This design was run with a modified .lib file in place of the original IHP SG13G2 PDK's. Gate delays, capacitances and power were changed (see the excerpt below), so these are not the results of the original IHP SG13G2. The PDK's .lef, .gds and wire RC files are unchanged.

<file path="src/rtl/i2s_pkg.sv">
// Shared I2S definitions: FSM states, default widths and LRCLK slot polarity.
package i2s_pkg;

    typedef enum logic [1:0] {
        SYNC  = 2'd0,
        LEFT  = 2'd1,
        RIGHT = 2'd2
    } i2s_state_e;

    localparam int unsigned AUDIO_DW_DEFAULT = 16;
    localparam int unsigned SLOT_W_DEFAULT   = 8;

    localparam logic LR_LEFT  = 1'b0;
    localparam logic LR_RIGHT = 1'b1;

endpackage

</file>
<file path="src/rtl/i2s_rx_if.sv">
// Serial input side and parallel sample output side of the I2S receiver.
interface i2s_rx_if
    import i2s_pkg::*;
#(
    parameter int unsigned AUDIO_DW = AUDIO_DW_DEFAULT,
    parameter int unsigned SLOT_W   = SLOT_W_DEFAULT
);

    logic                i_rx_lrclk;
    logic                i_rx_sdata;
    logic [SLOT_W-1:0]   i_rx_slot_len;
    logic [AUDIO_DW-1:0] o_rx_left_chan;
    logic [AUDIO_DW-1:0] o_rx_right_chan;
    logic                o_rx_valid;
    logic                o_rx_frame_err;

    // Source of the serial stream; consumer of the samples.
    modport master (
        output i_rx_lrclk,
        output i_rx_sdata,
        output i_rx_slot_len,
        input  o_rx_left_chan,
        input  o_rx_right_chan,
        input  o_rx_valid,
        input  o_rx_frame_err
    );

    // The receiver itself.
    modport slave (
        input  i_rx_lrclk,
        input  i_rx_sdata,
        input  i_rx_slot_len,
        output o_rx_left_chan,
        output o_rx_right_chan,
        output o_rx_valid,
        output o_rx_frame_err
    );

endinterface

</file>
<file path="src/rtl/i2s_rx_shift.sv">
// Slot deserialiser: shifter, saturating bit counter, left alignment and length check.
module i2s_rx_shift
    import i2s_pkg::*;
#(
    parameter int unsigned AUDIO_DW = AUDIO_DW_DEFAULT,
    parameter int unsigned SLOT_W   = SLOT_W_DEFAULT
) (
    input  logic                i_rx_sclk,
    input  logic                i_tx_rst_n,
    input  logic                clr,
    input  logic                sdata,
    input  logic [SLOT_W-1:0]   slot_len,
    output logic [AUDIO_DW-1:0] word_c,
    output logic                len_err_c
);

    localparam logic [SLOT_W-1:0] CNT_MAX = '1;

    logic [AUDIO_DW-1:0] shift_q;
    logic [AUDIO_DW-1:0] shift_nxt;
    logic [SLOT_W-1:0]   cnt_q;
    logic [SLOT_W-1:0]   cnt_nxt;
    logic [31:0]         cap;

    // Next shifter/count including the current bit, and the word as committed now.
    always_comb begin
        shift_nxt = shift_q;
        if (32'(cnt_q) < AUDIO_DW) begin
            shift_nxt = {shift_q[AUDIO_DW-2:0], sdata};
        end
        cnt_nxt   = (cnt_q == CNT_MAX) ? cnt_q : cnt_q + SLOT_W'(1);
        cap       = (32'(cnt_nxt) < AUDIO_DW) ? 32'(cnt_nxt) : 32'(AUDIO_DW);
        word_c    = shift_nxt << (32'(AUDIO_DW) - cap);
        len_err_c = (cnt_nxt != slot_len);
    end

    // Capture state; cleared while unsynchronised and at every slot commit.
    always_ff @(posedge i_rx_sclk or negedge i_tx_rst_n) begin
        if (!i_tx_rst_n) begin
            shift_q <= '0;
            cnt_q   <= '0;
        end else if (clr) begin
            shift_q <= '0;
            cnt_q   <= '0;
        end else begin
            shift_q <= shift_nxt;
            cnt_q   <= cnt_nxt;
        end
    end

endmodule

</file>
<file path="src/rtl/i2s_rx.sv">
// Philips-format I2S slave receiver producing one stereo pair per frame.
module i2s_rx
    import i2s_pkg::*;
#(
    parameter int unsigned AUDIO_DW = AUDIO_DW_DEFAULT,
    parameter int unsigned SLOT_W   = SLOT_W_DEFAULT
) (
    input  logic    i_rx_sclk,
    input  logic    i_tx_rst_n,
    i2s_rx_if.slave rx
);

    i2s_state_e          state_q;
    logic                lrclk_d;
    logic                lr_edge_c;
    logic                shift_clr_c;
    logic [AUDIO_DW-1:0] word_c;
    logic                len_err_c;
    logic [AUDIO_DW-1:0] hold_q;
    logic [AUDIO_DW-1:0] left_q;
    logic [AUDIO_DW-1:0] right_q;
    logic                valid_q;
    logic                err_q;

    // An LRCLK change seen at this posedge marks the end of the current slot.
    assign lr_edge_c   = (rx.i_rx_lrclk != lrclk_d);
    assign shift_clr_c = (state_q == SYNC) || lr_edge_c;

    i2s_rx_shift #(
        .AUDIO_DW (AUDIO_DW),
        .SLOT_W   (SLOT_W)
    ) u_shift (
        .i_rx_sclk  (i_rx_sclk),
        .i_tx_rst_n (i_tx_rst_n),
        .clr        (shift_clr_c),
        .sdata      (rx.i_rx_sdata),
        .slot_len   (rx.i_rx_slot_len),
        .word_c     (word_c),
        .len_err_c  (len_err_c)
    );

    // Frame FSM with edge-detect register, left holding register and output registers.
    always_ff @(posedge i_rx_sclk or negedge i_tx_rst_n) begin
        if (!i_tx_rst_n) begin
            state_q <= SYNC;
            lrclk_d <= 1'b0;
            hold_q  <= '0;
            left_q  <= '0;
            right_q <= '0;
            valid_q <= 1'b0;
            err_q   <= 1'b0;
        end else begin
            lrclk_d <= rx.i_rx_lrclk;
            valid_q <= 1'b0;
            err_q   <= 1'b0;
            case (state_q)
                SYNC: begin
                    if (lr_edge_c && (rx.i_rx_lrclk == LR_LEFT)) begin
                        state_q <= LEFT;
                    end
                end
                LEFT: begin
                    if (lr_edge_c) begin
                        hold_q  <= word_c;
                        err_q   <= len_err_c;
                        state_q <= RIGHT;
                    end
                end
                RIGHT: begin
                    if (lr_edge_c) begin
                        left_q  <= hold_q;
                        right_q <= word_c;
                        valid_q <= 1'b1;
                        err_q   <= len_err_c;
                        state_q <= LEFT;
                    end
                end
                default: begin
                    state_q <= SYNC;
                end
            endcase
        end
    end

    assign rx.o_rx_left_chan  = left_q;
    assign rx.o_rx_right_chan = right_q;
    assign rx.o_rx_valid      = valid_q;
    assign rx.o_rx_frame_err  = err_q;

endmodule

</file>
<file path="src/flat_wrapper.sv">
// flat-port wrapper written by rule: the top's interface ports become plain ports
module i2s_rx_flat import i2s_pkg::*;
#(
    parameter int unsigned AUDIO_DW = AUDIO_DW_DEFAULT,
    parameter int unsigned SLOT_W   = SLOT_W_DEFAULT
)
  (i_rx_sclk, i_tx_rst_n, rx_i_rx_lrclk, rx_i_rx_sdata, rx_i_rx_slot_len, rx_o_rx_left_chan, rx_o_rx_right_chan, rx_o_rx_valid, rx_o_rx_frame_err);
  i2s_rx_if #(.AUDIO_DW(AUDIO_DW), .SLOT_W(SLOT_W)) rx_i ();
  input  logic i_rx_sclk;
  input  logic i_tx_rst_n;
  input wire logic [$bits(rx_i.i_rx_lrclk)-1:0] rx_i_rx_lrclk;
  input wire logic [$bits(rx_i.i_rx_sdata)-1:0] rx_i_rx_sdata;
  input wire logic [$bits(rx_i.i_rx_slot_len)-1:0] rx_i_rx_slot_len;
  output wire logic [$bits(rx_i.o_rx_left_chan)-1:0] rx_o_rx_left_chan;
  output wire logic [$bits(rx_i.o_rx_right_chan)-1:0] rx_o_rx_right_chan;
  output wire logic [$bits(rx_i.o_rx_valid)-1:0] rx_o_rx_valid;
  output wire logic [$bits(rx_i.o_rx_frame_err)-1:0] rx_o_rx_frame_err;
  assign rx_i.i_rx_lrclk = rx_i_rx_lrclk;
  assign rx_i.i_rx_sdata = rx_i_rx_sdata;
  assign rx_i.i_rx_slot_len = rx_i_rx_slot_len;
  assign rx_o_rx_left_chan = rx_i.o_rx_left_chan;
  assign rx_o_rx_right_chan = rx_i.o_rx_right_chan;
  assign rx_o_rx_valid = rx_i.o_rx_valid;
  assign rx_o_rx_frame_err = rx_i.o_rx_frame_err;
  i2s_rx #(.AUDIO_DW(AUDIO_DW), .SLOT_W(SLOT_W)) u_core (.i_rx_sclk(i_rx_sclk), .i_tx_rst_n(i_tx_rst_n), .rx(rx_i));
endmodule
</file>
<file path="config.mk">
export PLATFORM = ihp-sg13g2
export DESIGN_NAME = i2s_rx_flat
export DESIGN_NICKNAME = d
export VERILOG_FILES = /design/src/rtl/i2s_pkg.sv /design/src/rtl/i2s_rx_if.sv /design/src/rtl/i2s_rx_shift.sv /design/src/rtl/i2s_rx.sv /design/src/flat_wrapper.sv
export SDC_FILE = /design/constraint.sdc
export NUM_CORES = 1
export LEC_CHECK = 0
export BUFFER_PORTS_ARGS = -buffer_cell sg13g2_buf_2
export CAP_MARGIN = 5
export CORE_ASPECT_RATIO = 2
export CORE_MARGIN = 30
export CORE_UTILIZATION = 57
export CTS_BUF_LIST = sg13g2_buf_4 sg13g2_buf_8 sg13g2_buf_16
export DETAILED_ROUTE_END_ITERATION = 10
export LIB_FILES = /design/modified/sg13g2_stdcell_typ_1p20V_25C.lib
export PLACE_DENSITY = 0.8
export SETUP_SLACK_MARGIN = 0.2
export SLEW_MARGIN = 30
export SYNTH_ARGS = -nofsm -noshare
export SYNTH_HDL_FRONTEND = slang
export SYNTH_HIERARCHICAL = 1
export SYNTH_SLANG_ARGS = --single-unit
export TNS_END_PERCENT = 10
</file>
<file path="constraint.sdc">
create_clock -name i_rx_sclk -period 1.79 [get_ports i_rx_sclk]
set_clock_uncertainty 0.1 [all_clocks]
set_input_delay 0 -clock i_rx_sclk [delete_from_list [all_inputs] [get_ports i_rx_sclk]]
set_output_delay 0 -clock i_rx_sclk [all_outputs]
set_load 0.005 [all_outputs]
</file>
<file path="ihp-sg13g2_excerpts/config.mk">
# From ihp-sg13g2/config.mk (excerpt)
# A value set with ?= is a default, which the design's own settings replace.
export DONT_USE_CELLS += \
sg13g2_lgcp_1 \
sg13g2_sighold \
sg13g2_slgcp_1 \
sg13g2_dfrbp_2
export CORE_MARGIN ?= 17.5
export PLACE_DENSITY ?= 0.65
export MIN_ROUTING_LAYER    ?= Metal2
export MAX_ROUTING_LAYER    ?= Metal5
</file>
<file path="ihp-sg13g2_excerpts/tech.lef">
# From ihp-sg13g2/lef/sg13g2_tech.lef (excerpt)
LAYER Metal2
  TYPE ROUTING ;
  DIRECTION VERTICAL ;
  PITCH 0.48 ;
  WIDTH 0.20 ;
END Metal2
LAYER Metal3
  TYPE ROUTING ;
  DIRECTION HORIZONTAL ;
  PITCH 0.42 ;
  WIDTH 0.20 ;
END Metal3
LAYER Metal4
  TYPE ROUTING ;
  DIRECTION VERTICAL ;
  PITCH 0.48 ;
  WIDTH 0.20 ;
END Metal4
LAYER Metal5
  TYPE ROUTING ;
  DIRECTION HORIZONTAL ;
  PITCH 0.42 ;
  WIDTH 0.20 ;
END Metal5
# From ihp-sg13g2/lef/sg13g2_stdcell.lef (excerpt)
SITE CoreSite
  CLASS CORE ;
  SIZE 0.48 BY 3.78 ;
END CoreSite
</file>
<file path="ihp-sg13g2_excerpts/setRC.tcl">
# From ihp-sg13g2/setRC.tcl (excerpt)
# Resistance in kohm and capacitance in pF, per um of wire. Final timing uses extracted values instead.
set_layer_rc -layer Metal2 -resistance 2.53519E-03 -capacitance 1.69121E-04
set_layer_rc -layer Metal3 -resistance 1.54329E-03 -capacitance 1.82832E-04
set_layer_rc -layer Metal4 -resistance 6.31424E-04 -capacitance 1.66454E-04
set_layer_rc -layer Metal5 -resistance 6.84051E-04 -capacitance 8.57431E-05
set_wire_rc -signal -resistance 2.07259E-03 -capacitance 1.73072E-04
set_wire_rc -clock -resistance 2.48603E-03 -capacitance 1.44812E-04
</file>
<file path="ihp-sg13g2_excerpts/modified/cells.lib">
/* Modified .lib (not the original IHP SG13G2 values) */
/* Excerpt of the modified library that the flow read. It holds, for a selection of cell families,
   the type with the most instances after synthesis (run 1). Some cells of the worst setup path
   after layout (run 1) are included. Some of that path's arcs have their delay table, with only the
   index points near the path's slews and loads. Of an arc's conditions, only those that set its
   delay on the path are kept. Further tables are examples, with their first few index points only.
   Other cells, attributes and tables are omitted. */
/* /design/modified/sg13g2_stdcell_typ_1p20V_25C.lib (modified) */
library (sg13g2_stdcell_typ_1p20V_25C) {
  delay_model : table_lookup;
  capacitive_load_unit (1,pf);
  leakage_power_unit : "1pW";
  time_unit : "1ns";
  voltage_unit : "1V";
  nom_voltage : 1.2;
  power_lut_template (POWER_7x7ds1) {
    variable_1 : input_transition_time;
    variable_2 : total_output_net_capacitance;
  }
  lu_table_template (TIMING_DELAY_7x7ds1) {
    variable_1 : input_net_transition;
    variable_2 : total_output_net_capacitance;
  }
  power_lut_template (passive_POWER_7x1ds1) {
    variable_1 : input_transition_time;
  }
  cell (sg13g2_a21oi_1) {
    area : 9.072;
    cell_leakage_power : 212.927;
    pin (Y) {
      direction : "output";
      function : "!((A1*A2)+B1)";
      max_capacitance : 0.3;
    }
    pin (A1) {
      direction : "input";
      capacitance : 0.00280295;
    }
    pin (A2) {
      direction : "input";
      capacitance : 0.00283603;
    }
    pin (B1) {
      direction : "input";
      capacitance : 0.00267681;
    }
  }
  cell (sg13g2_a22oi_1) {
    area : 10.8486;
    pin (Y) {
      direction : "output";
      function : "!((A1*A2)+(B1*B2))";
      max_capacitance : 0.3;
      timing () {
        related_pin : "B1";
        timing_sense : negative_unate;
        timing_type : combinational;
        when : "(A1 * !A2)";
        cell_rise (TIMING_DELAY_7x7ds1) {
          index_1 ("0.0186, 0.0966, 0.174");
          index_2 ("0.001, 0.0234");
          values ( \
            "0.051311, 0.170357", \
            "0.0788342, 0.202704", \
            "0.0976077, 0.233671" \
          );
        }
      }
    }
    pin (A1) {
      direction : "input";
      capacitance : 0.00288636;
    }
    pin (A2) {
      direction : "input";
      capacitance : 0.00287899;
    }
    pin (B1) {
      direction : "input";
      capacitance : 0.00282522;
    }
    pin (B2) {
      direction : "input";
      capacitance : 0.00280431;
    }
  }
  cell (sg13g2_and2_1) {
    area : 9.072;
    cell_leakage_power : 194.03;
    pin (X) {
      direction : "output";
      function : "(A*B)";
      max_capacitance : 0.3;
      timing () {
        related_pin : "A";
        timing_sense : positive_unate;
        timing_type : combinational;
        cell_rise (TIMING_DELAY_7x7ds1) {
          index_1 ("0.0186, 0.0966, 0.174");
          index_2 ("0.001, 0.0234, 0.039");
          values ( \
            "0.101435, 0.206675, 0.273541", \
            "0.150685, 0.257415, 0.324164", \
            "0.183005, 0.290998, 0.358093" \
          );
        }
      }
    }
    pin (A) {
      direction : "input";
      capacitance : 0.00188149;
    }
    pin (B) {
      direction : "input";
      capacitance : 0.00187673;
    }
  }
  cell (sg13g2_buf_1) {
    area : 7.2576;
    cell_leakage_power : 226.15;
    pin (X) {
      direction : "output";
      function : "A";
      max_capacitance : 0.3;
    }
    pin (A) {
      direction : "input";
      capacitance : 0.00208232;
    }
  }
  cell (sg13g2_buf_2) {
    area : 9.072;
    pin (X) {
      direction : "output";
      function : "A";
      max_capacitance : 0.6;
      timing () {
        related_pin : "A";
        timing_sense : positive_unate;
        timing_type : combinational;
        cell_rise (TIMING_DELAY_7x7ds1) {
          index_1 ("0.0186, 0.0966");
          index_2 ("0.001, 0.0468");
          values ( \
            "0.0538256, 0.121154", \
            "0.0897681, 0.158134" \
          );
        }
      }
    }
    pin (A) {
      direction : "input";
      capacitance : 0.00240972;
    }
  }
  cell (sg13g2_dfrbpq_1) {
    area : 48.9888;
    cell_leakage_power : 847.457;
    pin (Q) {
      direction : "output";
      function : "IQ";
      max_capacitance : 0.3;
    }
    pin (CLK) {
      direction : "input";
      capacitance : 0.00232653;
      internal_power () {
        rise_power (passive_POWER_7x1ds1) {
          index_1 ("0.0186, 0.0966");
          values ( \
            "0.0173435, 0.016737" \
          );
        }
      }
    }
    pin (D) {
      direction : "input";
      capacitance : 0.00119248;
    }
    pin (RESET_B) {
      direction : "input";
      capacitance : 0.00427279;
    }
    ff (IQ,IQN) {
      clear : "RESET_B'";
      clocked_on : "CLK";
      next_state : "D";
    }
  }
  cell (sg13g2_dfrbpq_2) {
    area : 50.8032;
    pin (Q) {
      direction : "output";
      function : "IQ";
      max_capacitance : 0.6;
      timing () {
        related_pin : "CLK";
        timing_sense : non_unate;
        timing_type : rising_edge;
        cell_rise (TIMING_DELAY_7x7ds1) {
          index_1 ("0.0186, 0.0966, 0.174");
          index_2 ("0.001, 0.0468, 0.078");
          values ( \
            "0.212698, 0.303841, 0.359161", \
            "0.260386, 0.351517, 0.406795", \
            "0.293008, 0.384119, 0.439345" \
          );
        }
      }
    }
    pin (CLK) {
      direction : "input";
      capacitance : 0.00233441;
    }
    pin (D) {
      direction : "input";
      capacitance : 0.00119556;
    }
    pin (RESET_B) {
      direction : "input";
      capacitance : 0.0043098;
    }
    ff (IQ,IQN) {
      clear : "RESET_B'";
      clocked_on : "CLK";
      next_state : "D";
    }
  }
  cell (sg13g2_inv_1) {
    area : 5.4432;
    cell_leakage_power : 80.0141;
    pin (Y) {
      direction : "output";
      function : "!(A)";
      max_capacitance : 0.3;
      timing () {
        related_pin : "A";
        timing_sense : negative_unate;
        timing_type : combinational;
        cell_rise (TIMING_DELAY_7x7ds1) {
          index_1 ("0.0186, 0.0966, 0.174");
          index_2 ("0.001, 0.0234, 0.039");
          values ( \
            "0.0255002, 0.105272, 0.15889", \
            "0.0493934, 0.15795, 0.213704", \
            "0.0613295, 0.199677, 0.261934" \
          );
        }
      }
    }
    pin (A) {
      direction : "input";
      capacitance : 0.00272408;
    }
  }
  cell (sg13g2_mux2_1) {
    area : 18.144;
    cell_leakage_power : 468.044;
    pin (X) {
      direction : "output";
      function : "(!S*A0)+(S*A1)";
      max_capacitance : 0.3;
      timing () {
        related_pin : "A1";
        timing_sense : positive_unate;
        timing_type : combinational;
        cell_fall (TIMING_DELAY_7x7ds1) {
          index_1 ("0.0186, 0.0966, 0.174, 0.3294");
          index_2 ("0.001, 0.0234");
          values ( \
            "0.159069, 0.2817", \
            "0.211027, 0.335277", \
            "0.250426, 0.378161", \
            "0.309214, 0.445742" \
          );
        }
      }
      internal_power () {
        related_pin : "S";
        rise_power (POWER_7x7ds1) {
          index_1 ("0.0186, 0.0966");
          index_2 ("0.001, 0.0234");
          values ( \
            "0.00889523, 0.00926822", \
            "0.00880572, 0.0091598" \
          );
        }
      }
    }
    pin (A0) {
      direction : "input";
      capacitance : 0.00186297;
    }
    pin (A1) {
      direction : "input";
      capacitance : 0.00193269;
    }
    pin (S) {
      direction : "input";
      capacitance : 0.00338371;
    }
  }
  cell (sg13g2_nand2_1) {
    area : 7.2576;
    cell_leakage_power : 138.118;
    pin (Y) {
      direction : "output";
      function : "!(A*B)";
      max_capacitance : 0.3;
      internal_power () {
        related_pin : "B";
        rise_power (POWER_7x7ds1) {
          index_1 ("0.0186, 0.0966, 0.174");
          index_2 ("0.001, 0.0234");
          values ( \
            "0.00189897, 0.0020426", \
            "0.00175046, 0.00191008", \
            "0.00186371, 0.00185004" \
          );
        }
      }
    }
    pin (A) {
      direction : "input";
      capacitance : 0.00242418;
    }
    pin (B) {
      direction : "input";
      capacitance : 0.00250162;
    }
  }
  cell (sg13g2_nand2_2) {
    area : 10.8864;
    pin (Y) {
      direction : "output";
      function : "!(A*B)";
      max_capacitance : 0.6;
      timing () {
        related_pin : "A";
        timing_sense : negative_unate;
        timing_type : combinational;
        cell_fall (TIMING_DELAY_7x7ds1) {
          index_1 ("0.0186, 0.0966, 0.174, 0.3294");
          index_2 ("0.001, 0.0468, 0.078");
          values ( \
            "0.032478, 0.15033, 0.228132", \
            "0.0569371, 0.198765, 0.277513", \
            "0.0707375, 0.240836, 0.324415", \
            "0.0893125, 0.307028, 0.404732" \
          );
        }
      }
    }
    pin (A) {
      direction : "input";
      capacitance : 0.00469696;
    }
    pin (B) {
      direction : "input";
      capacitance : 0.00479903;
    }
  }
  cell (sg13g2_nor2_1) {
    area : 7.2576;
    cell_leakage_power : 145.116;
    pin (Y) {
      direction : "output";
      function : "!(A+B)";
      max_capacitance : 0.3;
      timing () {
        related_pin : "A";
        timing_sense : negative_unate;
        timing_type : combinational;
        cell_rise (TIMING_DELAY_7x7ds1) {
          index_1 ("0.0186, 0.0966");
          index_2 ("0.001, 0.0234");
          values ( \
            "0.0532738, 0.219605", \
            "0.0833255, 0.259131" \
          );
        }
      }
    }
    pin (A) {
      direction : "input";
      capacitance : 0.00270621;
    }
    pin (B) {
      direction : "input";
      capacitance : 0.00259796;
    }
  }
  cell (sg13g2_o21ai_1) {
    area : 9.072;
    cell_leakage_power : 205.157;
    pin (Y) {
      direction : "output";
      function : "!((A1+A2)*B1)";
      max_capacitance : 0.3;
      timing () {
        related_pin : "A1";
        timing_sense : negative_unate;
        timing_type : combinational;
        cell_rise (TIMING_DELAY_7x7ds1) {
          index_1 ("0.0186, 0.0966, 0.174");
          index_2 ("0.001, 0.0234");
          values ( \
            "0.0828835, 0.277297", \
            "0.118232, 0.31748", \
            "0.141216, 0.351869" \
          );
        }
      }
    }
    pin (A1) {
      direction : "input";
      capacitance : 0.00252866;
    }
    pin (A2) {
      direction : "input";
      capacitance : 0.00250545;
    }
    pin (B1) {
      direction : "input";
      capacitance : 0.00240722;
    }
  }
  cell (sg13g2_or2_1) {
    area : 9.072;
    cell_leakage_power : 216.003;
    pin (X) {
      direction : "output";
      function : "(A+B)";
      max_capacitance : 0.3;
      timing () {
        related_pin : "A";
        timing_sense : positive_unate;
        timing_type : combinational;
        cell_rise (TIMING_DELAY_7x7ds1) {
          index_1 ("0.0186, 0.0966");
          index_2 ("0.001, 0.0234");
          values ( \
            "0.0839864, 0.182288", \
            "0.13936, 0.238442" \
          );
        }
      }
    }
    pin (A) {
      direction : "input";
      capacitance : 0.00224656;
    }
    pin (B) {
      direction : "input";
      capacitance : 0.00209038;
    }
  }
  cell (sg13g2_xnor2_1) {
    area : 14.5152;
    cell_leakage_power : 340.842;
    pin (Y) {
      direction : "output";
      function : "!(A^B)";
      max_capacitance : 0.3;
      timing () {
        related_pin : "A";
        timing_sense : non_unate;
        timing_type : combinational;
        cell_rise (TIMING_DELAY_7x7ds1) {
          index_1 ("0.0186, 0.0966");
          index_2 ("0.001, 0.0234, 0.039");
          values ( \
            "0.0543961, 0.186415, 0.276347", \
            "0.0819378, 0.218583, 0.308879" \
          );
        }
      }
    }
    pin (A) {
      direction : "input";
      capacitance : 0.00404769;
    }
    pin (B) {
      direction : "input";
      capacitance : 0.00366358;
    }
  }
}
</file>
(results with the modified .lib)
# Word level (Yosys, flattened, before mapping)
# Cells that the tools add are included.
# word_totals
output_inout_bits	34
elab_cells	43
ff_bits	77
in_bits	12
# op_classes
reduce_logical	7
addsub	2
n_bitwise	1
n_mux	13
n_shift	1
eq_ne	8
n_lt_le_gt_ge	2
# op_table
operator	count
$mux W16	2
$shl A16 B32 Y16	1
$mux W8	3
$lt A8 B5 Y1 const B	2
$sub A5 B8 Y9 const A	1
$add A8 B1 Y8 const B	1
$eq A8 B8 Y1 const B	1
$ne A8 B8 Y1	1
$mux W2	3
$pmux W2 S3	1
$mux W1	4
$ne A2 B1 Y1 const B	2
$reduce_and A2 Y1	2
$reduce_and A3 Y1	1
$eq A2 B1 Y1 const B	1
$eq A2 B2 Y1 const B	1
$logic_not A2 Y1	1
$ne A2 B2 Y1 const B	1
$reduce_or A2 Y1	1
$logic_and A1 B1 Y1	1
$logic_or A1 B1 Y1	1
$ne A1 B1 Y1	1
$not A1 Y1	1

# Logic depth before layout (Yosys ltp)
# Gate-level depths: netlist (run 1).
# logic_depth
depth_word	6
ltp_mapped	9
depth_no_buf	6

# Hierarchy
# The synthesis (run 1) kept the hierarchy.
# by_module_without_submodules
mod	cells_per_inst	n_inst	area_per_inst_um2	seq_area_each_um2
i2s_rx_shift	260	1	3788.2	1175.7
i2s_rx	120	1	3717.7	2596.4

# Least setup slack after synthesis (run 1)
# Ideal clock, no wire load.
# synth_timing
path_kind	reg-to-reg
startpoint	register u_core.u_shift.cnt_q[0]
endpoint	register u_core.hold_q[11]
period_less_slack_ns	1.633
path_buffers	1
path_slack_ns	0.157
arrival_time_ns	1.370
path_stages_with_launch	8
t_required_ns	1.526
setup_time_ns	0.164
path_cell_list	dfrbpq_1 > buf_16 > mux2_1 > mux2_1 > mux2_1 > a22oi_1 > a21oi_1 > mux2_1
# synth_via
elab_chain_cells	6
elab_cells_between_ends	9
cone_classes	2 x add/sub; 2 x order compare; 1 x eq/ne; 1 x shift; 3 x mux
# synth_rtl
element	line	source
from (decl)	i2s_rx_shift.sv:21	logic [SLOT_W-1:0] cnt_q;
from (signal assigned)	i2s_rx_shift.sv:47	cnt_q <= cnt_nxt;
$add A8 B1 Y8 / $eq A8 B8 Y1 (equally long branches)	i2s_rx_shift.sv:31	cnt_nxt = (cnt_q == CNT_MAX) ? cnt_q : cnt_q + SLOT_W'(1);
$mux W8	i2s_rx_shift.sv:31	
$lt A8 B5 Y1	i2s_rx_shift.sv:32	cap = (32'(cnt_nxt) < AUDIO_DW) ? 32'(cnt_nxt) : 32'(AUDIO_DW);
$mux W8	i2s_rx_shift.sv:32	
$sub A5 B8 Y9	i2s_rx_shift.sv:33	word_c = shift_nxt << (32'(AUDIO_DW) - cap);
$shl A16 B32 Y16 *	i2s_rx_shift.sv:33	
via u_core.word_c[11]	i2s_rx.sv:17	logic [AUDIO_DW-1:0] word_c;
to (signal assigned)	i2s_rx.sv:64	hold_q <= word_c;
to (decl)	i2s_rx.sv:19	logic [AUDIO_DW-1:0] hold_q;
# Mark *: on every way through the listed nets, which the timed path passes. The rest lies on a longest branch.
# A chain may end at the register's enable or synchronous reset.

# Final worst setup path (run 1)
# layout_timing
startpoint	register u_core.u_shift.cnt_q[0]
endpoint	register u_core.right_q[15], in the netlist u_core/rx.o_rx_right_chan[15]
# layout_via
elab_chain_cells	6
elab_cells_between_ends	9
cone_classes	2 x add/sub; 2 x order compare; 1 x eq/ne; 1 x shift; 3 x mux
# layout_rtl
element	line	source
$add A8 B1 Y8 / $eq A8 B8 Y1 (equally long branches)	i2s_rx_shift.sv:31	
$mux W8	i2s_rx_shift.sv:31	
$lt A8 B5 Y1	i2s_rx_shift.sv:32	
$mux W8	i2s_rx_shift.sv:32	
$sub A5 B8 Y9	i2s_rx_shift.sv:33	
$shl A16 B32 Y16 *	i2s_rx_shift.sv:33	
via u_core.word_c[15]	i2s_rx.sv:17	
to (signal assigned)	i2s_rx.sv:72	right_q <= word_c;
to (decl)	i2s_rx.sv:21	logic [AUDIO_DW-1:0] right_q;
# Marks and branches as above.

# The excerpt's cells in the synthesized netlist (run 1)
# synth_cell_usage
lib_cell	count	total_area_um2
dfrbpq_1	77	3772.1
mux2_1	63	1143.1
nand2_1	48	348.4
a21oi_1	36	326.6
o21ai_1	19	172.4
nor2_1	13	94.3
buf_1	12	87.1
a22oi_1	9	97.6
inv_1	8	43.5
xnor2_1	6	87.1
and2_1	6	54.4
buf_2	6	54.4
or2_1	4	36.3
other types (21)	73	1188.4
all cells	380	7505.8

# Cell delays on the worst setup path of the routed design (run 1)
# With extracted wires. A load is pins plus wire; the timer also models wire resistance, so a delay can differ from the table's value at that load.
# layout_launch
path_kind	reg-to-reg
launch_clk_at_ns	0.2697
# layout_path_arcs
lib_cell	pins	edges	wire_delay_in_ns	input_transition_ns	fanout	load_cap_pF	cell_delay_ns	out_arrival_ns
dfrbpq_2	CLK->Q	rise->rise	0.0000	0.0243	5	0.0259	0.2656	0.5353
buf_2	A->X	rise->rise	0.0001	0.0812	3	0.0186	0.1088	0.6442
mux2_1	S->X	rise->fall	0.0002	0.0476	2	0.0092	0.2872	0.9316
mux2_1	A0->X	fall->fall	0.0001	0.0862	2	0.0133	0.2722	1.2039
mux2_1	A1->X	fall->fall	0.0002	0.1062	1	0.0040	0.2328	1.4369
a22oi_1	B1->Y	fall->rise	0.0000	0.0647	1	0.0086	0.1088	1.5458
nand2_2	A->Y	rise->fall	0.0002	0.1008	2	0.0093	0.0837	1.6296
mux2_1	A1->X	fall->fall	0.0001	0.0609	1	0.0022	0.1940	1.8238
# layout_capture
arrival_time_ns	1.8238
t_required_ns	1.7952
path_slack_ns	-0.0286

(results with the modified .lib)
==> results.py, run 1 <==
metrics = {
    "power_and_ir_drop": {
        "power_uw": 8080,
        "vdd_drop_max_mv": 4.78,
        "p_leak_uw": 0.671,
        "pwr_density_cell_mw_per_mm2": 893,
    },
    "synth": {
        "yosysUniqueCellTypes": 34,
        "avgSynthCellArea_um2": 19.8,
        "synth.net_count": 392,
        "synth_warnings": 5,
        "syn_area_mm2": 0.00751,
        "netlist_instances": 380,
        "synth-seq-cells": 77,
        "ys_seq_area_frac": 0.503,
    },
    "routing": {
        "drt_wl_total_um": 14700,
        "avgViaCountPerCell": 6.70,
        "dr_total_vias": 3409,
        "drc_errors": 0,
        "dr.pass1.iters": 4,
        "avgRoutedWirePerCell_um": 28.8,
        "drt-initial-drc-count": 251,
        "ant_nets": 0,
    },
    "critical_path": {
        "setup.worst_path.start_class": "flip-flop",
        "worstPathRequired_ns": 1.80,
        "slowest_delay_ns": 0.29,
        "worst_path_most_repeated_cell": "mux2_1",
        "arrival_ns": 1.82,
        "cp_max_fo": 5,
        "crit_chain": "buf_2, mux2_1, mux2_1, mux2_1, a22oi_1, nand2_2, mux2_1",
        "crit_family": "multiplexers",
        "end_kind": "flip-flop",
        "crit_type": "reg2reg",
        "critical_path_buf_inv_count": 1,
        "cp_slowest_cell": "mux2_1",
    },
    "clocking": {
        "root_buffer": "buf_8",
        "cts_sinks": 77,
        "cts_tree": "built",
        "cts-htree-levels": 4,
        "cts_made_buffers": 17,
        "clk_latency_ns": 0.27,
        "cts.clk_slew.worst_paths_ns": 0.03,
        "clockBufferDepth": 2,
    },
    "finish": {
        "fin_cells": 509,
        "areaGrowthSynthToFinish_pct": 20.5,
        "nets": 508,
        "drive_gt1_frac": 0.181,
        "antennaDiodeCount": 0,
    },
    "floorplanning": {
        "row_count": 42,
        "fp.dieW_um": 141,
        "design.die.area_mm2": 0.0314,
        "boundaryPins": 46,
        "core_mm2": 0.0128,
        "tap_cells": 0,
        "die_y_um": 222,
        "start_util": 0.586,
    },
    "timing": {
        "worst_pin_slew_ns": 0.433,
        "fin_ws_ns": -0.0286,
        "finalHoldViolations": 0,
        "slew_headroom": 0.828,
        "maxSlewViolCount": 0,
        "drv_fanout": 1,
        "max_freq_mhz": 550,
        "rsz0062_at_grt": "yes",
        "setup_viol": 2,
        "min_period_ns": 1.82,
        "period_share": 1.02,
    },
    "outcome": {
        "violations": "max-fanout violations, negative setup slack",
        "status": "finished with violations",
    },
    "placement": {
        "place.gp.congestion": 0.503,
        "io_buffers": 45,
        "dp_hpwl_um": 11200,
        "place_inst": 465,
    },
    "global_routing": {
        "grt_pass1_wl_um": 22800,
        "track_usage": 0.0660,
        "grt_pass1_vias": 3300,
        "grt_max_degree": 17,
        "antenna_found_initial": 0,
        "gr-total-overflow": 0,
    },
    "min_path": {
        "hp-class": "in2async",
    },
    "run": {
        "cap_violations": 0,
    },
}
## metal layers
layer	global-route usage	vias to the layer above	wire length [µm]
Metal5	0	-	0
Metal4	0.00674	0	1320
Metal3	0.0799	184	5130
Metal2	0.191	1540	8200
Metal1	-	1685	-
## cell type report
| type | count | area [µm²] |
|---|---|---|
| fillers | 540 | 3760 |
| repair buffers | 124 | 1050 |
| clock inverters | 15 | 81.6 |
| flip-flops and latches | 77 | 3780 |
| inverters | 8 | 43.5 |
| multi-input cells | 268 | 3340 |
| clock buffers | 17 | 749 |
## metrics by stage
stage / utilization / area, µm² / worst slack, ns / setup TNS (ns) / hold WS, ns
CTS: 0.702 / 8990 / 0.0466 / 0 / 0.0277
detailed placement: 0.628 / 8040 / -0.0298 / -0.0750 / 0.0195
global route: 0.706 / 9040 / -0.129 / -1.05 / 0.00612
floorplan: - / 7510 / 0.194 / 0 / -0.0591
global placement: 0.628 / 8040 / 0.00886 / 0 / 0.0181
finish: 0.706 / 9040 / -0.0286 / -0.0553 / 0.0238
## logic make-up after synthesis
| kind of cell | after synthesis | synth area share |
|---|---|---|
| muxes | 74 | 0.201 |
| DFF | 77 | 0.503 |
| AOI/OAI and AO/OA | 70 | 0.0906 |
| and+or+nand+nor | 117 | 0.136 |
| xor gates and xnor gates | 7 | 0.0135 |
| buffers and inverters | 35 | 0.0563 |
## what timing repair did
item	in CTS	in global routing
setup endpoints to repair	34	38
pin swaps	4	13
gates resized for setup	3	15
hold buffers	2	0
setup buffers	10	0
hold endpoints to repair	3	0
## sequential cells by signal (all words and copies together), names as in the netlist
| name | count |
|---|---|
| u_core/u_shift/cnt_q | 8 |
| u_core/u_shift/shift_q | 16 |
| u_core/rx.o_rx_valid | 1 |
| u_core/rx.o_rx_left_chan | 16 |
| u_core/hold_q | 16 |
| u_core/rx.o_rx_right_chan | 16 |
| u_core/lrclk_d | 1 |
| u_core/rx.o_rx_frame_err | 1 |
| u_core/state_q | 2 |
## cell usage after synthesis
cell / count / area (µm²)
nor2b_1: 5 / 45.4
buf_16: 2 / 90.7
nor2_1: 13 / 94.3
buf_1: 12 / 87.1
xnor2_1: 6 / 87.1
a21oi_1: 36 / 327
buf_4: 2 / 29.0
buf_8: 5 / 118
mux2_2: 3 / 59.9
nor2_2: 2 / 21.8
and4_1: 3 / 43.5
mux4_1: 8 / 305
nor3_1: 7 / 63.5
nand3b_1: 2 / 25.4
nand4_1: 6 / 65.3
xor2_1: 1 / 14.5
a221oi_1: 4 / 58.1
a21o_1: 2 / 25.4
o21ai_1: 19 / 172
a22oi_1: 9 / 97.6
nand2_1: 48 / 348
or2_1: 4 / 36.3
nand2b_1: 8 / 72.6
mux2_1: 63 / 1140
nor4_2: 1 / 21.8
buf_2: 6 / 54.4
nor4_1: 4 / 43.5
or4_1: 1 / 14.5
and3_1: 1 / 12.7
inv_1: 8 / 43.5
dfrbpq_1: 77 / 3770
and2_1: 6 / 54.4
or3_1: 1 / 12.7
nand3_1: 5 / 45.4
## where the power goes
| group | internal, µW | switching (µW) |
|---|---|---|
| registers | 4200 | 94.9 |
| logic | 778 | 387 |
| clock network | 2110 | 518 |
| total | 7080 | 1000 |
## worst register-to-register path: stages, from the launching register on
cell,delay (ns)
dfrbpq_2,0.27
buf_2,0.11
mux2_1,0.29
mux2_1,0.27
mux2_1,0.23
a22oi_1,0.11
nand2_2,0.08
mux2_1,0.19
## worst paths after layout
path                                            start                            end  slack (ns)  cells after the start
hold reg to reg            u_core/u_shift/shift_q[15]     u_core/u_shift/shift_q[15]        0.27                      2
max in group asynchronous                  i_tx_rst_n  u_core/rx.o_rx_right_chan[13]        1.16                      4
setup reg to reg              u_core/u_shift/cnt_q[0]  u_core/rx.o_rx_right_chan[15]       -0.03                      7
setup / recovery              u_core/u_shift/cnt_q[0]  u_core/rx.o_rx_right_chan[15]       -0.03                      7
min in group i_rx_sclk                  rx_i_rx_lrclk                 u_core/lrclk_d        0.11                      2
hold / removal                             i_tx_rst_n        u_core/u_shift/cnt_q[0]        0.02                      2
## cells in the final DEF (no fill, tap or decap), drive strengths merged
cell / count
a21oi: 36
and3: 1
nor2: 15
mux2: 66
or4: 1
nand2: 48
buf: 139
inv: 23
nand4: 6
dfrbpq: 77
nand3b: 2
nor4: 5
dlygate4sd3: 2
a21o: 2
xnor2: 6
mux4: 8
a22oi: 9
o21ai: 19
nor3: 7
and2: 6
nand2b: 8
nand3: 5
nor2b: 5
or3: 1
or2: 4
and4: 3
a221oi: 4
xor2: 1
(Power assumes the default switching activity.)
==> run 2, diff against run 1 <==
- PLACE_DENSITY: 0.8 -> unset
- PLACE_DENSITY_LB_ADDON: unset -> 0.25
(results with the modified .lib)
==> run 2 against run 1 <==
  * The flow still finishes with violations (max-fanout violations, negative setup slack)
  * Fmax grew 0.77%
  * Global-route usage decreased by 0.12 points
  * Flip-flop and latch count stayed put
  * First-iteration DRC count shrank 20%
  * Core utilization is 0.82 points higher
  * Critical path depth unchanged
  * Non-clock buffer count grew 1
  * Register-to-register slack barely moved
  * Sequential power barely moved
  * Largest cell class unchanged
==> results.py, run 2 (synthesis gave the netlist of run 1 again) <==
metrics = {
    "routing": {
        "ant_nets": 0,
        "wl_metal3_um": 5390,
        "avgViaCountPerCell": 6.66,
        "dr.pass1.iters": 4,
        "drt-initial-drc-count": 202,
        "drt_wl_total_um": 14500,
        "drc_errors": 0,
        "route.metal4.wl_um": 1040,
        "avgRoutedWirePerCell_um": 28.3,
        "routed.top_layer": "Metal4",
        "wl_metal2_um": 8030,
        "dr_total_vias": 3397,
    },
    "finish": {
        "layout_commonest_cell": "dfrbpq_1",
        "stdcell_area_mm2": 0.00915,
        "final_core_util": 0.715,
        "drive_gt1_frac": 0.200,
        "nets": 509,
        "areaGrowthSynthToFinish_pct": 21.9,
        "final_cell_mix": "76 x dfrbpq_1, 61 x mux2_1, 58 x buf_2, 56 x buf_1, 43 x nand2_1",
        "antennaDiodeCount": 0,
    },
    "global_routing": {
        "grt_pass1_wl_um": 22600,
        "antenna_found_initial": 0,
        "grt_max_degree": 17,
        "track_usage": 0.0648,
        "gr-total-overflow": 0,
        "grt_pass1_vias": 3330,
    },
    "floorplanning": {
        "design.die.area_mm2": 0.0314,
        "tap_cells": 0,
        "row_count": 42,
        "fp.dieW_um": 141,
        "start_util": 0.586,
        "core_mm2": 0.0128,
        "boundaryPins": 46,
        "die_y_um": 222,
    },
    "placement": {
        "place.gp.congestion": 0.487,
        "io_buffers": 45,
        "dp_hpwl_um": 11100,
        "place_area_mm2": 0.00805,
    },
    "timing": {
        "finalHoldViolations": 0,
        "period_share": 1.01,
        "setup_viol": 3,
        "maxSlewViolCount": 0,
        "min_period_ns": 1.80,
        "fin_ws_ns": -0.0147,
        "drv_fanout": 1,
        "rsz0062_at_grt": "yes",
        "slew_headroom": 0.822,
        "worst_pin_slew_ns": 0.446,
        "max_freq_mhz": 554,
    },
    "clocking": {
        "root_buffer": "buf_8",
        "clockBufferDepth": 2,
        "cts_sinks": 77,
        "cts_tree": "built",
        "cts.clk_slew.worst_paths_ns": 0.02,
        "cts-htree-levels": 4,
        "cts_made_buffers": 17,
        "clk_latency_ns": 0.27,
    },
    "power_and_ir_drop": {
        "vdd_drop_max_mv": 5.55,
        "p_leak_uw": 0.641,
        "pwr_density_cell_mw_per_mm2": 891,
    },
    "critical_path": {
        "cp_max_fo": 6,
        "arrival_ns": 1.81,
        "worstPathRequired_ns": 1.80,
        "crit_type": "reg2reg",
        "setup.worst_path.start_class": "flip-flop",
        "end_kind": "flip-flop",
    },
    "min_path": {
        "hp-class": "in2reg",
    },
    "outcome": {
        "status": "finished with violations",
        "violations": "max-fanout violations, negative setup slack",
    },
    "run": {
        "cap_violations": 0,
    },
}
run 2: repair_timing:
item / 4_1_cts / 5_1_grt
pin swaps: 3 / 17
hold buffers: 3 / 0
resized for setup: 7 / 22
hold endpoints to repair: 5 / 0
setup buffers: 10 / 4
setup endpoints to repair: 30 / 43
gates cloned: 0 / 0
run 2: path summary, 6_finish.rpt:
kind	slack [ns]	start	cells after the start	endpoint
worst max-delay path	-0.01	u_core/u_shift/cnt_q[0]	7	u_core/rx.o_rx_right_chan[11]
worst min-delay path	0.09	rx_i_rx_slot_len[3]	5	u_core/rx.o_rx_frame_err
worst max register to register	-0.01	u_core/u_shift/cnt_q[0]	7	u_core/rx.o_rx_right_chan[11]
worst min register to register	0.27	u_core/u_shift/shift_q[15]	2	u_core/u_shift/shift_q[15]
max in group asynchronous	0.74	i_tx_rst_n	5	u_core/hold_q[13]
min in group asynchronous	0.25	i_tx_rst_n	2	u_core/u_shift/shift_q[6]
run 2: power breakdown:
part	total [µW]	switching [µW]	internal (µW)
registers	4290	92.9	4200
logic	1240	391	845
clock network	2630	521	2110
total	8150	1010	7150
run 2: cell type report:
type / instances / area (µm²)
flip-flops and latches: 77 / 3770
clock inverters: 15 / 81.6
inverters: 8 / 43.5
fillers: 567 / 3650
repair buffers: 125 / 1140
multi-input cells: 268 / 3360
clock buffers: 17 / 749
run 2: layer usage:
metal	track usage	vias to the layer above
Metal5	0	-
Metal4	0.00132	0
Metal3	0.0837	141
Metal2	0.187	1565
Metal1	-	1691
run 2: worst max-delay path, cell delays in order (launching register included):
cell	delay, ns
dfrbpq_2	0.28
buf_1	0.10
mux2_1	0.28
mux2_1	0.25
mux2_1	0.27
a22oi_1	0.10
a21oi_1	0.08
mux2_1	0.19
run 2: stage by stage:
step | hold slack (ns) | instances | setup TNS [ns] | setup slack [ns] | total power [µW]
floorplan | -0.0591 | 380 | 0 | 0.194 | 5140
global placement | 0.0198 | 461 | -0.0231 | -0.0231 | 5410
detailed placement | 0.0226 | 461 | -0.0771 | -0.0597 | 5430
CTS | 0.102 | 506 | 0 | 0.0237 | 8120
global route | 0.112 | 510 | -1.17 | -0.129 | 8370
finish | 0.0936 | 510 | -0.0357 | -0.0147 | 8150
==> run 3, diff against run 2 <==
- ABC_AREA: unset -> 1
(results with the modified .lib)
==> run 3 against run 2 <==
  * The run still ends with max-fanout violations, negative setup slack unresolved
  * Via count up 32%
  * Fmax down 21%
  * Non-clock buffer count up 91
  * Count of clock-buffer cells in the layout unchanged
  * Flip-flop and latch count unchanged
  * Combinational power down 13%
  * Sequential power down 7.0%
  * Power down 5.5%
  * Largest cell class unchanged
  * Highest routed layer is now Metal5
==> results.py, run 3 <==
metrics = {
    "outcome": {
        "status": "finished with violations",
        "violations": "max-fanout violations, negative setup slack",
    },
    "critical_path": {
        "crit_type": "reg2reg",
        "rr_startpoint": "u_core/u_shift/cnt_q[0]",
        "crit_start": "u_core/u_shift/cnt_q[0]",
        "end_kind": "flip-flop",
        "worst_path_most_repeated_cell": "nand3_1",
        "cp_slowest_cell": "nand3b_1",
        "arrival_ns": 2.30,
        "cp_max_fo": 5,
        "worstPathRequired_ns": 1.79,
        "slowest_delay_ns": 0.26,
        "crit_chain": "nand3_1, nor2b_2, xnor2_1, nand2_2, nor2_2, nand3b_1, inv_4, buf_8, nand3_1, nand3_1, nand2_1, nor2_2, buf_2, nand3_1, nand2_1",
        "setup.worst_path.start_class": "flip-flop",
    },
    "power_and_ir_drop": {
        "vdd_drop_max_mv": 12.5,
        "pwr_density_cell_mw_per_mm2": 763,
        "p_leak_uw": 0.519,
    },
    "placement": {
        "place_area_mm2": 0.00871,
        "place_inst": 670,
        "place.gp.congestion": 0.499,
        "dp_hpwl_um": 13300,
        "io_buffers": 45,
    },
    "finish": {
        "drive_gt1_frac": 0.211,
        "final_cell_mix": "131 x buf_1, 129 x nand2_1, 75 x nand3_1, 74 x dfrbpq_1, 68 x buf_2",
        "stdcell_area_mm2": 0.0101,
        "areaGrowthSynthToFinish_pct": 35.1,
        "final_core_util": 0.789,
        "layout_commonest_cell": "buf_1",
        "antennaDiodeCount": 0,
        "fin_cells": 735,
        "nets": 734,
    },
    "floorplanning": {
        "boundaryPins": 46,
        "fp.dieW_um": 141,
        "design.die.area_mm2": 0.0313,
        "start_util": 0.584,
        "die_y_um": 222,
        "core_mm2": 0.0128,
        "row_count": 42,
        "tap_cells": 0,
    },
    "routing": {
        "routed.top_layer": "Metal5",
        "wl_metal2_um": 9660,
        "dr.pass1.iters": 7,
        "avgRoutedWirePerCell_um": 24.1,
        "dr_total_vias": 4494,
        "ant_nets": 0,
        "drt-initial-drc-count": 453,
        "drt_wl_total_um": 17700,
        "route.metal4.wl_um": 2700,
        "drc_errors": 0,
        "avgViaCountPerCell": 6.11,
        "wl_metal3_um": 5360,
    },
    "timing": {
        "worst_pin_slew_ns": 0.318,
        "period_share": 1.28,
        "min_period_ns": 2.29,
        "maxSlewViolCount": 0,
        "setup_viol": 34,
        "finalHoldViolations": 0,
        "fin_hold_ws_ns": 0.0347,
        "fin_ws_ns": -0.503,
        "slew_headroom": 0.873,
        "max_freq_mhz": 436,
        "drv_fanout": 1,
        "rsz0062_at_grt": "yes",
    },
    "global_routing": {
        "grt_pass1_vias": 3926,
        "grt_max_degree": 17,
        "antenna_found_initial": 0,
        "track_usage": 0.0774,
        "gr-total-overflow": 0,
        "grt_pass1_wl_um": 26800,
    },
    "run": {
        "cap_violations": 0,
    },
    "clocking": {
        "cts_made_buffers": 17,
        "root_buffer": "buf_8",
        "cts.clk_slew.worst_paths_ns": 0.03,
        "cts_tree": "built",
        "cts_sinks": 77,
        "clk_latency_ns": 0.27,
        "clockBufferDepth": 2,
        "cts-htree-levels": 4,
    },
    "synth": {
        "synth-seq-cells": 77,
        "synth_commonest_cells": "146 x nand2_1, 77 x dfrbpq_1, 75 x nand3_1",
        "synth.most_common_cell": "nand2_1",
        "synth-main-ff-cell": "dfrbpq_1",
        "netlist_instances": 520,
        "syn_area_mm2": 0.00748,
        "synthTopCellsByArea": "dfrbpq_1 50%, nand2_1 14%, nand3_1 9.1%, nor2_1 5.4%, a21oi_1 4.5%",
        "synth_top_area_frac": 0.504,
        "synth_warnings": 5,
        "ys_seq_area_frac": 0.504,
        "synth.net_count": 532,
        "yosys.area.top_type": "dfrbpq_1",
        "yosysUniqueCellTypes": 26,
        "avgSynthCellArea_um2": 14.4,
    },
    "min_path": {
        "hold_start": "rx_i_rx_slot_len[7]",
        "hp-class": "in2reg",
    },
}
## run 3: cell families after synthesis
kind of cell	Yosys count	share of synthesized area
simple gates	317	0.341
buf+inv	60	0.0602
xor+xnor	12	0.0233
compound gates	54	0.0706
flops	77	0.504
## run 3: stage by stage
stage	setup slack (ns)	setup TNS, ns	power [µW]
floorplan	-0.0154	-0.190	4540
global placement	-0.351	-7.82	4860
detailed placement	-0.400	-9.44	4880
CTS	-0.311	-7.85	7660
global route	-0.625	-17.02	7900
finish	-0.503	-12.19	7710
## run 3: repair_timing
| item | CTS | global route |
|---|---|---|
| endpoints found under the hold margin | 7 | 0 |
| setup buffers | 23 | 7 |
| resized for setup | 37 | 28 |
| pin swaps | 40 | 23 |
| endpoints found under the setup margin | 35 | 38 |
| hold buffers | 3 | 0 |
## run 3: final timing paths
check	end	slack, ns	cells past startpoint
min in group asynchronous	u_core/rx.o_rx_right_chan[0]	0.27	2
hold / removal	u_core/rx.o_rx_frame_err	0.03	6
hold reg to reg	u_core/rx.o_rx_left_chan[5]	0.25	2
max in group asynchronous	u_core/rx.o_rx_left_chan[10]	0.71	5
setup reg to reg	u_core/rx.o_rx_right_chan[7]	-0.50	15
setup / recovery	u_core/rx.o_rx_right_chan[7]	-0.50	15
## run 3: layout make-up
| cell class | count | area [µm²] |
|---|---|---|
| clock buffer | 17 | 749 |
| clock inverter | 15 | 81.6 |
| inverter | 27 | 158 |
| sequential | 77 | 3780 |
| timing repair buffer | 216 | 1910 |
| multi-input combinational | 383 | 3430 |
| fill | 517 | 2700 |
## run 3: where the power goes
| part | switching [µW] | internal [µW] |
|---|---|---|
| Sequential | 39.7 | 3950 |
| Clock | 539 | 2110 |
| Combinational | 543 | 532 |
| Total | 1120 | 6590 |
## run 3: critical path, delay by kind of cell (launching register included)
kind	cells	cell delay, ns
xor gates and xnor gates	1	0.13
buffers and inverters	3	0.31
DFF	1	0.24
and+or+nand+nor	11	1.36
## run 3: per-layer routing
metal / track usage / vias up
Metal3: 0.0827 / 353
Metal2: 0.235 / 1965
Metal4: 0.0117 / 2
Metal1: - / 2174
Metal5: 0 / -
